## config.mk

```make
export PLATFORM = asap7
export DESIGN_NAME = rr_arbiter_16_flat
export DESIGN_NICKNAME = d
export VERILOG_FILES = /design/src/rtl/rr_arbiter_16_if.sv /design/src/rtl/rr_arbiter_16.sv /design/src/flat_wrapper.sv
export SDC_FILE = /design/constraint.sdc
export NUM_CORES = 1
export LEC_CHECK = 0
export ABC_AREA = 1
export ABC_CLOCK_PERIOD_IN_PS = 1000
export BUFFER_PORTS_ARGS = -buffer_cell BUFx2_ASAP7_75t_R
export CAP_MARGIN = 20
export CORE_MARGIN = 2
export CORE_UTILIZATION = 45
export CORNER = WC
export DETAILED_ROUTE_END_ITERATION = 12
export HOLD_SLACK_MARGIN = 3.0
export PLACE_DENSITY_LB_ADDON = 0.08
export SLEW_MARGIN = 20
export SYNTH_ARGS = -nofsm -noshare
export SYNTH_HDL_FRONTEND = slang
export SYNTH_SLANG_ARGS = --single-unit
```

## constraint.sdc

```tcl
# times in ps, capacitances in fF
create_clock -name clk -period 1000 [get_ports clk]
set_input_delay 50 -clock clk [delete_from_list [all_inputs] [get_ports clk]]
set_output_delay 50 -clock clk [all_outputs]
set_load 5 [all_outputs]
```

## src/rtl/rr_arbiter_16_if.sv

```systemverilog
// Bundle of request/grant signals between the 16-way round-robin arbiter and its requesters.
// Request is level-held; a grant stays valid until done_in or a request drop is seen in GRANT.
interface rr_arbiter_16_if;
   logic [15:0] req_in;
   logic        done_in;
   logic [3:0]  gnt_idx_out;
   logic        gnt_en_out;
   logic [15:0] gnt_onehot_out;
   logic        timeout_out;

   modport master (
      input  req_in,
      input  done_in,
      output gnt_idx_out,
      output gnt_en_out,
      output gnt_onehot_out,
      output timeout_out
   );

   modport slave (
      output req_in,
      output done_in,
      input  gnt_idx_out,
      input  gnt_en_out,
      input  gnt_onehot_out,
      input  timeout_out
   );
endinterface

```

## src/rtl/rr_arbiter_16.sv

```systemverilog
// 16-way round-robin arbiter with IDLE/GRANT FSM and registered index/one-hot grant.
// Optional grant hold timeout is compiled in with `define GRANT_TIMEOUT_EN.
module rr_arbiter_16 #(
   parameter int unsigned TIMEOUT_CYCLES = 15
) (
   input  logic              clk,
   input  logic              rst,
   rr_arbiter_16_if.master   bus,
   output logic              state_dbg
);

   typedef enum logic {
      IDLE  = 1'b0,
      GRANT = 1'b1
   } state_t;

   state_t     state;
   logic [3:0] ptr;
   logic [3:0] pick;
   logic [3:0] cand;
   logic       found;
   logic       any_req;
   logic       release_req;

   if (TIMEOUT_CYCLES < 1 || TIMEOUT_CYCLES > 255) begin : g_bad_timeout_cycles
      $error("rr_arbiter_16: TIMEOUT_CYCLES must be in 1..255");
   end

   assign any_req     = |bus.req_in;
   assign release_req = bus.done_in || !bus.req_in[bus.gnt_idx_out];
   assign state_dbg   = state;

   // First requester at or after ptr, wrapping modulo 16.
   always_comb begin
      pick  = ptr;
      cand  = ptr;
      found = 1'b0;
      for (int i = 0; i < 16; i++) begin
         cand = ptr + 4'(i);
         if (!found && bus.req_in[cand]) begin
            found = 1'b1;
            pick  = cand;
         end
      end
   end

`ifdef GRANT_TIMEOUT_EN
   logic [7:0] hold_cnt;
   logic       hold_expired;

   // hold_cnt counts completed GRANT cycles, so this is the last allowed one.
   assign hold_expired = (hold_cnt == 8'(TIMEOUT_CYCLES - 1));
`else
   assign bus.timeout_out = 1'b0;
`endif

   always_ff @(posedge clk) begin
      if (rst) begin
         state              <= IDLE;
         ptr                <= 4'd0;
         bus.gnt_idx_out    <= 4'd0;
         bus.gnt_en_out     <= 1'b0;
         bus.gnt_onehot_out <= 16'd0;
`ifdef GRANT_TIMEOUT_EN
         bus.timeout_out    <= 1'b0;
         hold_cnt           <= 8'd0;
`endif
      end else begin
`ifdef GRANT_TIMEOUT_EN
         bus.timeout_out <= 1'b0;
`endif
         case (state)
            IDLE: begin
               if (any_req) begin
                  state              <= GRANT;
                  bus.gnt_idx_out    <= pick;
                  bus.gnt_en_out     <= 1'b1;
                  bus.gnt_onehot_out <= 16'd1 << pick;
`ifdef GRANT_TIMEOUT_EN
                  hold_cnt           <= 8'd0;
`endif
               end
            end
            GRANT: begin
`ifdef GRANT_TIMEOUT_EN
               hold_cnt <= hold_cnt + 8'd1;
               if (release_req || hold_expired) begin
                  // A normal release wins over a simultaneous timeout.
                  bus.timeout_out <= !release_req;
`else
               if (release_req) begin
`endif
                  state              <= IDLE;
                  bus.gnt_en_out     <= 1'b0;
                  bus.gnt_onehot_out <= 16'd0;
                  ptr                <= bus.gnt_idx_out + 4'd1;
               end
            end
            default: state <= IDLE;
         endcase
      end
   end

endmodule

```

## src/flat_wrapper.sv

```systemverilog
// flat-port wrapper written by rule: the top's interface ports become plain ports
module rr_arbiter_16_flat 
#(
   parameter int unsigned TIMEOUT_CYCLES = 15
)
  (clk, rst, state_dbg, bus_req_in, bus_done_in, bus_gnt_idx_out, bus_gnt_en_out, bus_gnt_onehot_out, bus_timeout_out);
  rr_arbiter_16_if bus_i ();
  input  logic clk;
  input  logic rst;
  output logic state_dbg;
  input wire logic [$bits(bus_i.req_in)-1:0] bus_req_in;
  input wire logic [$bits(bus_i.done_in)-1:0] bus_done_in;
  output wire logic [$bits(bus_i.gnt_idx_out)-1:0] bus_gnt_idx_out;
  output wire logic [$bits(bus_i.gnt_en_out)-1:0] bus_gnt_en_out;
  output wire logic [$bits(bus_i.gnt_onehot_out)-1:0] bus_gnt_onehot_out;
  output wire logic [$bits(bus_i.timeout_out)-1:0] bus_timeout_out;
  assign bus_i.req_in = bus_req_in;
  assign bus_i.done_in = bus_done_in;
  assign bus_gnt_idx_out = bus_i.gnt_idx_out;
  assign bus_gnt_en_out = bus_i.gnt_en_out;
  assign bus_gnt_onehot_out = bus_i.gnt_onehot_out;
  assign bus_timeout_out = bus_i.timeout_out;
  rr_arbiter_16 #(.TIMEOUT_CYCLES(TIMEOUT_CYCLES)) u_core (.clk(clk), .rst(rst), .bus(bus_i), .state_dbg(state_dbg));
endmodule
```

==> results of run 1 <==
-- cell type report --
class / instances / area (µm²)
tap: 86 / 2.51
fill: 808 / 68.7
sequential: 26 / 7.61
tie: 1 / 0.0437
clock buffer: 4 / 0.379
multi-input combinational: 457 / 48.7
inverter: 105 / 4.67
timing repair buffer: 54 / 4.08
-- cell usage in the layout, fill, tap and decap left out, types with 2 or more instances in the layout --
cell / netlist / routed
NOR3x1: 10 / 10
DFFHQNx2: 0 / 2
AO221x1: 2 / 2
DFFHQNx1: 26 / 24
OAI21x1: 64 / 64
NOR3x2: 3 / 3
NAND3x1: 15 / 15
AOI21x1: 75 / 75
XOR2x2: 12 / 12
OA211x2: 8 / 8
BUFx2: 20 / 53
NAND2x2: 3 / 3
AND3x1: 9 / 9
INVx1: 104 / 103
OA21x2: 25 / 25
AND2x2: 23 / 23
AO21x1: 29 / 29
BUFx6f: 1 / 2
AND4x1: 3 / 3
AND5x1: 2 / 2
NOR2x1: 69 / 69
BUFx4: 0 / 3
NAND2x1: 93 / 93
OR3x1: 9 / 9
XNOR2x2: 2 / 2
-- registers in the layout, summed over array words and instances, names as in the netlist --
name / count
u_core.bus.gnt_onehot_out: 16
u_core.bus.gnt_idx_out: 4
u_core.ptr: 4
u_core.bus.gnt_en_out: 1
u_core.state_dbg: 1
-- what timing repair did --
action	4_1_cts	5_1_grt
gates resized for setup	0	6
endpoints found under the hold margin	0	0
endpoints found under the setup margin	0	17
setup buffers	0	1
-- worst max-delay path: stages, from the launching register on --
cell and delay [ps]:
DFFHQNx1 125, BUFx2 72, NOR2x1 28, AOI21x1 65, INVx4 37, AOI21x1 33
OAI21x1 33, NAND2x2 47, NOR3x2 42, NAND3x1 32, NOR3x1 41, NAND3x2 37
NOR3x2 41, NAND3x1 54, INVx1 31, AO21x1 37, INVx1 16, AOI21x1 22
NOR3x1 78, NAND2x1 35, AOI21x1 22
-- routing by layer --
layer	GRT usage, %	vias up
M4	1.62	24
M7	0	-
M6	0	0
M1	-	2045
M2	15.7	2665
M3	15.1	168
M5	0.787	0
-- power groups by stage --
stage                     clock [µW]  sequential (µW)  combinational (µW)
final                           12.0             44.7                 399
after global routing            12.7             45.4                 420
after CTS                       12.3             44.6                 398
after detailed placement           0             45.8                 398
after global placement             0             45.7                 395
after floorplan                    0             41.1                 357
-- how the worst max path moves through the flow --
stage	end	startpoint	depth (start not counted)
global placement	u_core.bus.gnt_onehot_out[1]$_SDFFE_PP0P_	u_core.ptr[0]$_SDFFE_PP0P_	20
global route	u_core.bus.gnt_onehot_out[1]$_SDFFE_PP0P_	u_core.ptr[2]$_SDFFE_PP0P_	21
floorplan	u_core.bus.gnt_onehot_out[14]$_SDFFE_PP0P_	u_core.ptr[1]$_SDFFE_PP0P_	21
detailed placement	u_core.bus.gnt_onehot_out[13]$_SDFFE_PP0P_	u_core.ptr[0]$_SDFFE_PP0P_	21
finish	u_core.bus.gnt_onehot_out[1]$_SDFFE_PP0P_	u_core.ptr[2]$_SDFFE_PP0P_	20
CTS	u_core.bus.gnt_onehot_out[13]$_SDFFE_PP0P_	u_core.ptr[0]$_SDFFE_PP0P_	21
-- stage by stage --
step	hold WS (ps)	utilization, %	power, µW
detailed placement	103	49.3	443
CTS	36.4	49.6	455
floorplan	88.8	-	398
global route	39.1	49.7	478
global placement	103	49.3	441
finish	36.5	49.7	455
-- cell families after synthesis --
family	after synthesis	synth area share (%)
xor gates and xnor gates	14	3.56
and+or+nand+nor	240	38.0
buffers and inverters	131	10.6
other	1	0.0694
AOI/OAI and AO/OA	203	35.8
DFF	26	12.0
==> flow_summary_export.csv, run 1 <==
group,metric,value,unit
status,status,"finished clean",
min_path,min_from,"rst",
power,power_leakage,0.763,µW
min_path,min_to,"u_core.bus.gnt_onehot_out[10]$_SDFFE_PP0P_",
power,power_frac_seq,9.8,%
timing,slew_headroom,44.8,%
synthesis,synth_top_area_share,13.9,%
route,wl_m3,729,µm
placement,dp_slack,8.89,ps
synthesis,synthCells,615,
finish,layout-drive-gt1-share,21.5,%
timing,tightest_slew,177,ps
setup_path,required,1057,ps
power,power.density,6700,nW/µm²
cts,clkSlewWorstSetupHoldPaths,42,ps
timing,hold_viol,0,
synthesis,yosysSeqAreaShare,12.0,%
setup_path,reg2reg_depth,20,
grt,grt_pass1_vias,4581,
finish,n_antenna_cell,0,
timing,setup_tns,0,ps
power,vdd_ir_drop_max,2000,µV
power,netSwitchingPower,269,µW
die,rows,43,
timing,skew,3.16,ps
synthesis,ys.flop_type,"DFFHQNx1",
die,pin_count,42,
timing,finalCriticalPeriod,957,ps
placement,post-place-cells,728,
setup_path,cp-start-kind,"register",
finish,instances_no_fill,733,
synthesis,syn_area,63.0,µm²
setup_path,r2r_setup_slack,43,ps
timing,finalSetupViolCount,0,
min_path,min_path_type,"in2reg",
grt,groute.usage.overall,6.95,%
setup_path,cp.arrival,1014,ps
route,viasPerCell,6.69,
placement,post-dp-hpwl,1.24,mm
cts,clock_path_buffers,2,
cts,clkLatencyLatePin,77,ps
route,drtIter0Drc,29,
finish,num-nets-final,667,
power,p_int,185,µW
synthesis,postSynthAreaPerCell,0.102,µm²
route,via_count,4902,
power,p_sw_share,59.1,%
cts,cts_hold_buffers,0,
timing,grt_setup_unrepaired,"no",
grt,grt_pass1_wl,2.28,mm
timing,fin_ws,43.0,ps
synthesis,synthTopCellsByCount,"104 x INVx1, 93 x NAND2x1, 75 x AOI21x1",
cts,cts_root_buf,"BUFx4",
die,die-area,251,µm²
synthesis,synth.area.top_cells,"AOI21x1 14%, NAND2x1 13%, DFFHQNx1 12%",
route,drt-wirelength-per-cell,1.94,µm
die,die_w,15.8,µm
route,top_layer_used,"M5",
placement,gp_congestion,0.603,
cts,ctsHtreeMaxLevel,1,
grt,grt_max_degree,31,
cts,numCtsBuffers,3,
setup_path,worstReg2RegStart,"u_core.ptr[2]$_SDFFE_PP0P_",
route,drt-pass1-iter-count,2,
setup_path,crit_path_end_kind,"register",
cts,clock-sinks,26,
synthesis,yosys.area.top_type,"AOI21x1",
synthesis,ys_types,27,
flow_run,drv_cap,0,
timing,fmax,1.04,GHz
setup_path,worst-setup-path-type,"reg2reg",
route,antenna_left,0,
cts,cts_tree,"done",
placement,dpl_cell_area,67.4,µm²
route,wl_m4,85,µm
setup_path,path_max_fanout,9,
grt,grt-ovfl-total,0,
synthesis,synth_nets,634,
power,clockPowerShare,2.6,%
setup_path,r2r_end,"u_core.bus.gnt_onehot_out[1]$_SDFFE_PP0P_",
die,initial_core_util,46.1,%
min_path,min_path_cells,2,
timing,drv_slew,0,
die,die_y,15.8,µm
route,drc,0,
synthesis,async_flop_share,0,%
placement,portBuffers,40,
synthesis,yosys_warnings,1,
finish,stdcell_area,68.0,µm²
synthesis,ys_ff_latch,26,
die,core_area,137,µm²
timing,fin_crit_sh,95.7,%
power,p_comb_share,87.5,%
finish,syn_to_final_growth,7.92,%
synthesis,yosysMostFrequentCell,"INVx1",
route,wl_m2,580,µm
route,wl,1.42,mm
No activity file was read; power rests on OpenSTA's default activity.
==> inputs of run 2 (changes only) <==
--- a/config.mk
+++ b/config.mk
@@ -5,7 +5,6 @@
 export SDC_FILE = /design/constraint.sdc
 export NUM_CORES = 1
 export LEC_CHECK = 0
-export ABC_AREA = 1
 export ABC_CLOCK_PERIOD_IN_PS = 1000
 export BUFFER_PORTS_ARGS = -buffer_cell BUFx2_ASAP7_75t_R
 export CAP_MARGIN = 20
==> run 2 against run 1 <==
Register-to-register slack better by 31 ps. Sequential power down 5.1%. Clock-buffer cell count did not move. Utilization fell by 0.58 points. Total power fell by 18%. Routed wire length increased by 0.49%. Clock power increased by 7%. Sequential share of layout area is 1.7 points higher. First-iteration DRC count grew to 6.1 times the previous value. Cell count fell by 17%. Hold slack worse by 6.0 ps. Synthesized cell count down 16%. Largest cell class unchanged. Highest routed layer unchanged.
==> flow_summary_export.csv, run 2 <==
group,metric,value,unit
min_path,min_path_type,"in2reg",
cts,clkLatencyLatePin,78,ps
status,status,"finished clean",
setup_path,crit_family,"simple AND/OR/NAND/NOR gates",
finish,area.sequential,7.61,µm²
finish,final_common_cell,"OA211x2",
grt,top_usage_layer,"M2",
power,vdd_ir_drop_max,2810,µV
finish,largest-register,"u_core.bus.gnt_onehot_out",
timing,slew_headroom,47.1,%
route,drt-wirelength-per-cell,2.35,µm
synthesis,synth_top_area_share,13.4,%
die,pin_count,42,
placement,gp_congestion,0.612,
flow_run,drv_cap,0,
cts,cts_root_buf,"BUFx4",
timing,hold_viol,0,
setup_path,cp.arrival,988,ps
route,drc,0,
synthesis,synthCells,516,
timing,fin_crit_sh,92.6,%
setup_path,slowest_delay,122,ps
finish,largest_register_ff_count,16,
finish,final_util,49.2,%
cts,cts_hold_buffers,0,
cts,cts_setup_buffers,0,
synthesis,syn_area,56.6,µm²
synthesis,synth_xor_area_share,4.92,%
timing,skew,4.41,ps
die,die-area,231,µm²
cts,numCtsBuffers,3,
synthesis,yosys.area_share.adder,0,%
setup_path,cp-start-kind,"register",
die,rows,40,
grt,grt_pass1_wl,2.20,mm
cts,clkSlewWorstSetupHoldPaths,41,ps
finish,largestRegisters,"u_core.bus.gnt_onehot_out (16), u_core.bus.gnt_idx_out (4), u_core.ptr (4)",
synthesis,yosys_warnings,1,
timing,fmax,1.08,GHz
route,drt-pass1-iter-count,4,
synthesis,yosysSeqAreaShare,13.4,%
cts,ctsResizeCount,0,
grt,grt_max_degree,50,
synthesis,synthTopCellsByCount,"55 x OA211x2, 49 x INVx1, 49 x NAND2x1",
synthesis,ys_types,43,
finish,fill_cells,679,
synthesis,ys.flop_type,"DFFHQNx1",
finish,multi_input_area,42.6,µm²
die,core_area,120,µm²
setup_path,crit_path_end_kind,"register",
power,power.density,6340,nW/µm²
power,power_leakage,0.682,µW
setup_path,cp_common_cell,"AND3x1",
synthesis,synth_simple_gate_area_share,35.5,%
finish,layout-drive-gt1-share,35.9,%
die,die_y,15.2,µm
cts,ctsHtreeMaxLevel,1,
setup_path,worstPathCellList,"BUFx6f -> NAND2x1 -> OA211x2 -> OA33x2 -> AND3x1 -> AND3x1 -> AND4x1 -> BUFx2 -> AND3x4 -> AO21x1 -> AO32x1 -> AO21x1 -> AND3x1 -> AO32x1",
timing,finalCriticalPeriod,926,ps
timing,grt_setup_unrepaired,"no",
cts,cts_tree,"done",
setup_path,path_max_fanout,49,
placement,post-dp-hpwl,1.18,mm
synthesis,postSynthAreaPerCell,0.110,µm²
grt,use_m4,1.66,%
die,die_w,15.2,µm
route,wl,1.43,mm
timing,tightest_slew,169,ps
cts,clock-sinks,26,
timing,finalSetupViolCount,0,
grt,grt-ovfl-total,0,
setup_path,slowest_stage,"DFFHQNx3",
synthesis,yosys.area.top_type,"DFFHQNx1",
timing,drv_slew,0,
route,via_count,4898,
finish,num-nets-final,547,
setup_path,required,1061,ps
grt,grt_use_m2,16.9,%
cts,clock_path_buffers,2,
route,drtIter0Drc,176,
grt,groute.usage.overall,7.16,%
finish,n_antenna_cell,0,
synthesis,async_flop_share,0,%
route,viasPerCell,8.07,
die,initial_core_util,47.1,%
finish,layout_common_cells,"55 x OA211x2, 49 x INVx1, 49 x NAND2x1",
route,antenna_left,0,
power,power,374,µW
grt,grt_use_m3,14.9,%
timing,setup_tns,0,ps
synthesis,yosysMostFrequentCell,"OA211x2",
synthesis,ys_ff_latch,26,
placement,portBuffers,40,
synthesis,synth.area.top_cells,"DFFHQNx1 13%, OA211x2 11%, NAND2x1 7.6%",
synthesis,synth_comb_area_leader,"simple AND/OR/NAND/NOR gates",
setup_path,path_buf_inv,2,
grt,grt_pass1_vias,4264,
synthesis,synth-compound-area-share,34.9,%
finish,syn_to_final_growth,4.33,%
setup_path,worst-setup-path-type,"reg2reg",
synthesis,synth_nets,535,
## run 2: cell count changes after synthesis, sizes merged, moves of 14 or more
cell and delta:
AOI21 -69, INV -55, OAI21 -55, NAND2 -47
NOR2 -47, OA211 +47, OR3 +31, AND3 +21
BUF +18, OA21 -17, NAND3 -14, XNOR2 +14
## run 2: worst paths after layout
kind / from / slack [ps] / cells past startpoint / endpoint
min reg2reg: u_core.bus.gnt_onehot_out[4]$_SDFFE_PP0P_ / 77 / 1 / u_core.bus.gnt_onehot_out[4]$_SDFFE_PP0P_
max: u_core.ptr[1]$_SDFFE_PP0P_ / 74 / 14 / u_core.bus.gnt_onehot_out[10]$_SDFFE_PP0P_
min: rst / 30 / 3 / u_core.state_dbg$_SDFF_PP0_
max reg2reg: u_core.ptr[1]$_SDFFE_PP0P_ / 74 / 14 / u_core.bus.gnt_onehot_out[10]$_SDFFE_PP0P_
## run 2: cell type report
cell class	instances	area share, %
multi-input combinational	395	72.2
sequential	26	12.9
timing repair buffer	51	6.47
tap	80	3.95
inverter	50	3.73
clock buffer	4	0.716
tie	1	0.0741
## run 2: logic make-up (layout without fill, tap and decap cells)
| family | Yosys count | count (layout) |
|---|---|---|
| AO/OA/AOI/OAI | 162 | 162 |
| XOR/XNOR | 17 | 17 |
| buffers and inverters | 94 | 105 |
| flip-flops | 26 | 26 |
| other | 1 | 1 |
| AND/OR/NAND/NOR | 216 | 216 |
## run 2: metal layers
metal / vias to the layer above / routed length (µm) / part of all wire (%)
M7: - / 0 / 0
M5: 0 / 31 / 2.2
M3: 284 / 701 / 49
M2: 2675 / 565 / 40
M6: 0 / 0 / 0
M1: 1909 / - / -
M4: 30 / 131 / 9.2
## run 2: per-stage QoR
stage	cell area (µm²)	cells	worst slack (ps)	hold WS [ps]
floorplan	56.6	516	196	74.5
global placement	58.6	603	94.4	77.3
detailed placement	58.6	603	92.8	77.6
CTS	59.0	607	86.0	29.2
global route	59.0	607	52.5	28.1
finish	59.0	607	73.7	30.5
## run 2: worst register-to-register path: stages, from the launching register on
cell	delay, ps
DFFHQNx3	122
BUFx6f	58
NAND2x1	58
OA211x2	57
OA33x2	48
AND3x1	57
AND3x1	65
AND4x1	92
BUFx2	62
AND3x4	49
AO21x1	26
AO32x1	38
AO21x1	76
AND3x1	63
AO32x1	40
## run 2: report_power, final
part | internal (µW) | switching [µW] | leakage, µW
combinational | 138 | 180 | 0.605
sequential | 35.3 | 7.00 | 0.0695
clock | 5.68 | 7.13 | 0.00684
==> inputs of run 3 (changes only) <==
--- a/config.mk
+++ b/config.mk
@@ -9,7 +9,7 @@
 export BUFFER_PORTS_ARGS = -buffer_cell BUFx2_ASAP7_75t_R
 export CAP_MARGIN = 20
 export CORE_MARGIN = 2
-export CORE_UTILIZATION = 45
+export CORE_UTILIZATION = 38
 export CORNER = WC
 export DETAILED_ROUTE_END_ITERATION = 12
 export HOLD_SLACK_MARGIN = 3.0
==> run 3 against run 2 <==
Register-to-register slack got worse by 27 ps. Total power barely moved. Cell count rose by 1.5%. Cell area rose by 0.44%. Largest cell class unchanged.
==> flow_summary_export.csv, run 3 (synthesized netlist as in run 2, its figures left out) <==
group,metric,value,unit
setup_path,crit_path_end_kind,"register",
setup_path,r2r_setup_slack,47,ps
timing,slew_headroom,43.9,%
finish,layout-drive-gt1-share,36.0,%
setup_path,path_max_fanout,31,
setup_path,r2r_end,"u_core.bus.gnt_onehot_out[12]$_SDFFE_PP0P_",
cts,ctsHtreeMaxLevel,1,
timing,fin_crit_sh,95.3,%
finish,n_antenna_cell,0,
timing,tightest_slew,180,ps
die,initial_core_util,39.2,%
cts,cts_hold_buffers,0,
setup_path,cp_common_cell,"OA211x2",
grt,grt_pass1_wl,2.26,mm
die,pin_count,42,
setup_path,required,1056,ps
setup_path,cp-start-kind,"register",
finish,final_util,41.1,%
route,viasPerCell,7.95,
cts,numCtsBuffers,3,
finish,stdcell_area,59.3,µm²
finish,layout_common_cells,"55 x OA211x2, 49 x INVx1, 49 x NAND2x1, 49 x BUFx2, 40 x OR3x1",
cts,clock-sinks,26,
die,core_area,144,µm²
grt,grt-ovfl-total,0,
die,die_y,16.2,µm
power,vdd_ir_drop_max,1320,µV
route,antenna_left,0,
cts,ctsResizeCount,0,
die,die_w,16.2,µm
min_path,min_path_type,"in2reg",
finish,largest_register_ff_count,16,
timing,drv_slew,0,
finish,num-nets-final,548,
die,rows,44,
setup_path,worst-setup-path-type,"reg2reg",
setup_path,worstPathCellList,"BUFx2 -> NAND2x1 -> OA211x2 -> OA33x2 -> AND2x2 -> OA211x2 -> AND4x1 -> BUFx2 -> OA211x2 -> OR3x1 -> AO21x1 -> AO21x1 -> OR4x1 -> OAI22x1",
route,drt-pass1-iter-count,4,
finish,largestRegisters,"u_core.bus.gnt_onehot_out (16), u_core.bus.gnt_idx_out (4), u_core.ptr (4)",
timing,fmax,1.05,GHz
min_path,min_path_cells,3,
grt,grt_pass1_vias,4240,
timing,hold_viol,0,
placement,gp_congestion,0.565,
placement,post-dp-hpwl,1.24,mm
finish,fill_cells,781,
finish,syn_to_final_growth,4.79,%
route,wl,1.50,mm
setup_path,cp.arrival,1010,ps
setup_path,slowest_stage,"DFFHQNx3",
finish,largest-register,"u_core.bus.gnt_onehot_out",
cts,cts_tree,"done",
placement,portBuffers,40,
die,die-area,263,µm²
setup_path,slowest_delay,169,ps
status,status,"finished clean",
timing,finalSetupViolCount,0,
cts,cts_root_buf,"BUFx4",
power,power,374,µW
min_path,min_from,"rst",
grt,groute.usage.overall,6.56,%
route,via_count,4899,
power,power_leakage,0.681,µW
power,power.density,6310,nW/µm²
placement,dpl_cell_area,58.9,µm²
setup_path,worstReg2RegStart,"u_core.ptr[1]$_SDFFE_PP0P_",
cts,clock_path_buffers,2,
timing,finalCriticalPeriod,953,ps
cts,cts_setup_buffers,0,
flow_run,drv_cap,0,
setup_path,path_buf_inv,2,
timing,grt_setup_unrepaired,"no",
route,drt-wirelength-per-cell,2.44,µm
min_path,min_to,"u_core.bus.gnt_en_out$_SDFFE_PP0P_",
cts,clkLatencyLatePin,78,ps
timing,setup_tns,0,ps
grt,grt_max_degree,32,
cts,clkSlewWorstSetupHoldPaths,45,ps
route,drtIter0Drc,157,
timing,fin_hold_ws,29.0,ps
timing,skew,3.43,ps
setup_path,reg2reg_depth,14,
route,drc,0,
finish,final_common_cell,"OA211x2",
setup_path,crit_family,"compound AO/OA/AOI/OAI gates",
-- run 3: cell types whose count changed in the layout (fill, tap and decap cells not counted) --
cell    previous run  this run
BUFx2             48        49
BUFx4f             1         0
INVx3              0         1
-- run 3: power by group --
group / internal (µW) / total, µW / switching (µW)
Combinational: 139 / 318 / 178
Sequential: 35.2 / 44.3 / 9.02
Clock: 4.61 / 12.2 / 7.55
Total: 179 / 374 / 195
-- run 3: worst reg2reg max path, delay by kind of cell (launching register included) --
kind / cells / stage delay (ps)
AOI/OAI and AO/OA: 7 / 371
DFF: 1 / 169
and+or+nand+nor: 5 / 255
buffers and inverters: 2 / 137
-- run 3: per-stage QoR --
stage / worst slack, ps / std cells
2_1_floorplan: 196 / 516
3_3_place_gp: 65.2 / 612
3_5_place_dp: 60.9 / 612
4_1_cts: 52.9 / 616
5_1_grt: 21.4 / 616
6_report: 46.8 / 616
-- run 3: how the worst max path moves through the flow --
| stage | start | cells after the start | endpoint | slack (ps) |
|---|---|---|---|---|
| after floorplan | u_core.ptr[0]$_SDFFE_PP0P_ | 15 | u_core.bus.gnt_onehot_out[3]$_SDFFE_PP0P_ | 196 |
| after CTS | u_core.ptr[1]$_SDFFE_PP0P_ | 14 | u_core.bus.gnt_onehot_out[12]$_SDFFE_PP0P_ | 53 |
| after global routing | u_core.ptr[1]$_SDFFE_PP0P_ | 14 | u_core.bus.gnt_onehot_out[1]$_SDFFE_PP0P_ | 21 |
| final | u_core.ptr[1]$_SDFFE_PP0P_ | 14 | u_core.bus.gnt_onehot_out[12]$_SDFFE_PP0P_ | 47 |
| after detailed placement | u_core.ptr[1]$_SDFFE_PP0P_ | 14 | u_core.bus.gnt_onehot_out[12]$_SDFFE_PP0P_ | 61 |
| after global placement | u_core.ptr[1]$_SDFFE_PP0P_ | 14 | u_core.bus.gnt_onehot_out[5]$_SDFFE_PP0P_ | 65 |
-- run 3: area by class of cell --
| type | count | area (µm²) | area share [%] |
|---|---|---|---|
| clock inverter | 1 | 0.0729 | 0.123 |
| multi-input combinational | 395 | 42.6 | 71.9 |
| tap | 88 | 2.57 | 4.33 |
| inverter | 50 | 2.20 | 3.71 |
| sequential | 26 | 7.61 | 12.8 |
| timing repair buffer | 52 | 3.89 | 6.56 |
| tie | 1 | 0.0437 | 0.0737 |
| clock buffer | 3 | 0.306 | 0.516 |
-- run 3: metal layers --
metal / GRT usage [%] / vias to the layer above / wire (µm)
M1: - / 1913 / -
M4: 1.21 / 30 / 91
M7: 0 / - / 0
M3: 13.5 / 263 / 733
M6: 0 / 0 / 0
M5: 0.908 / 0 / 33
M2: 15.8 / 2693 / 642
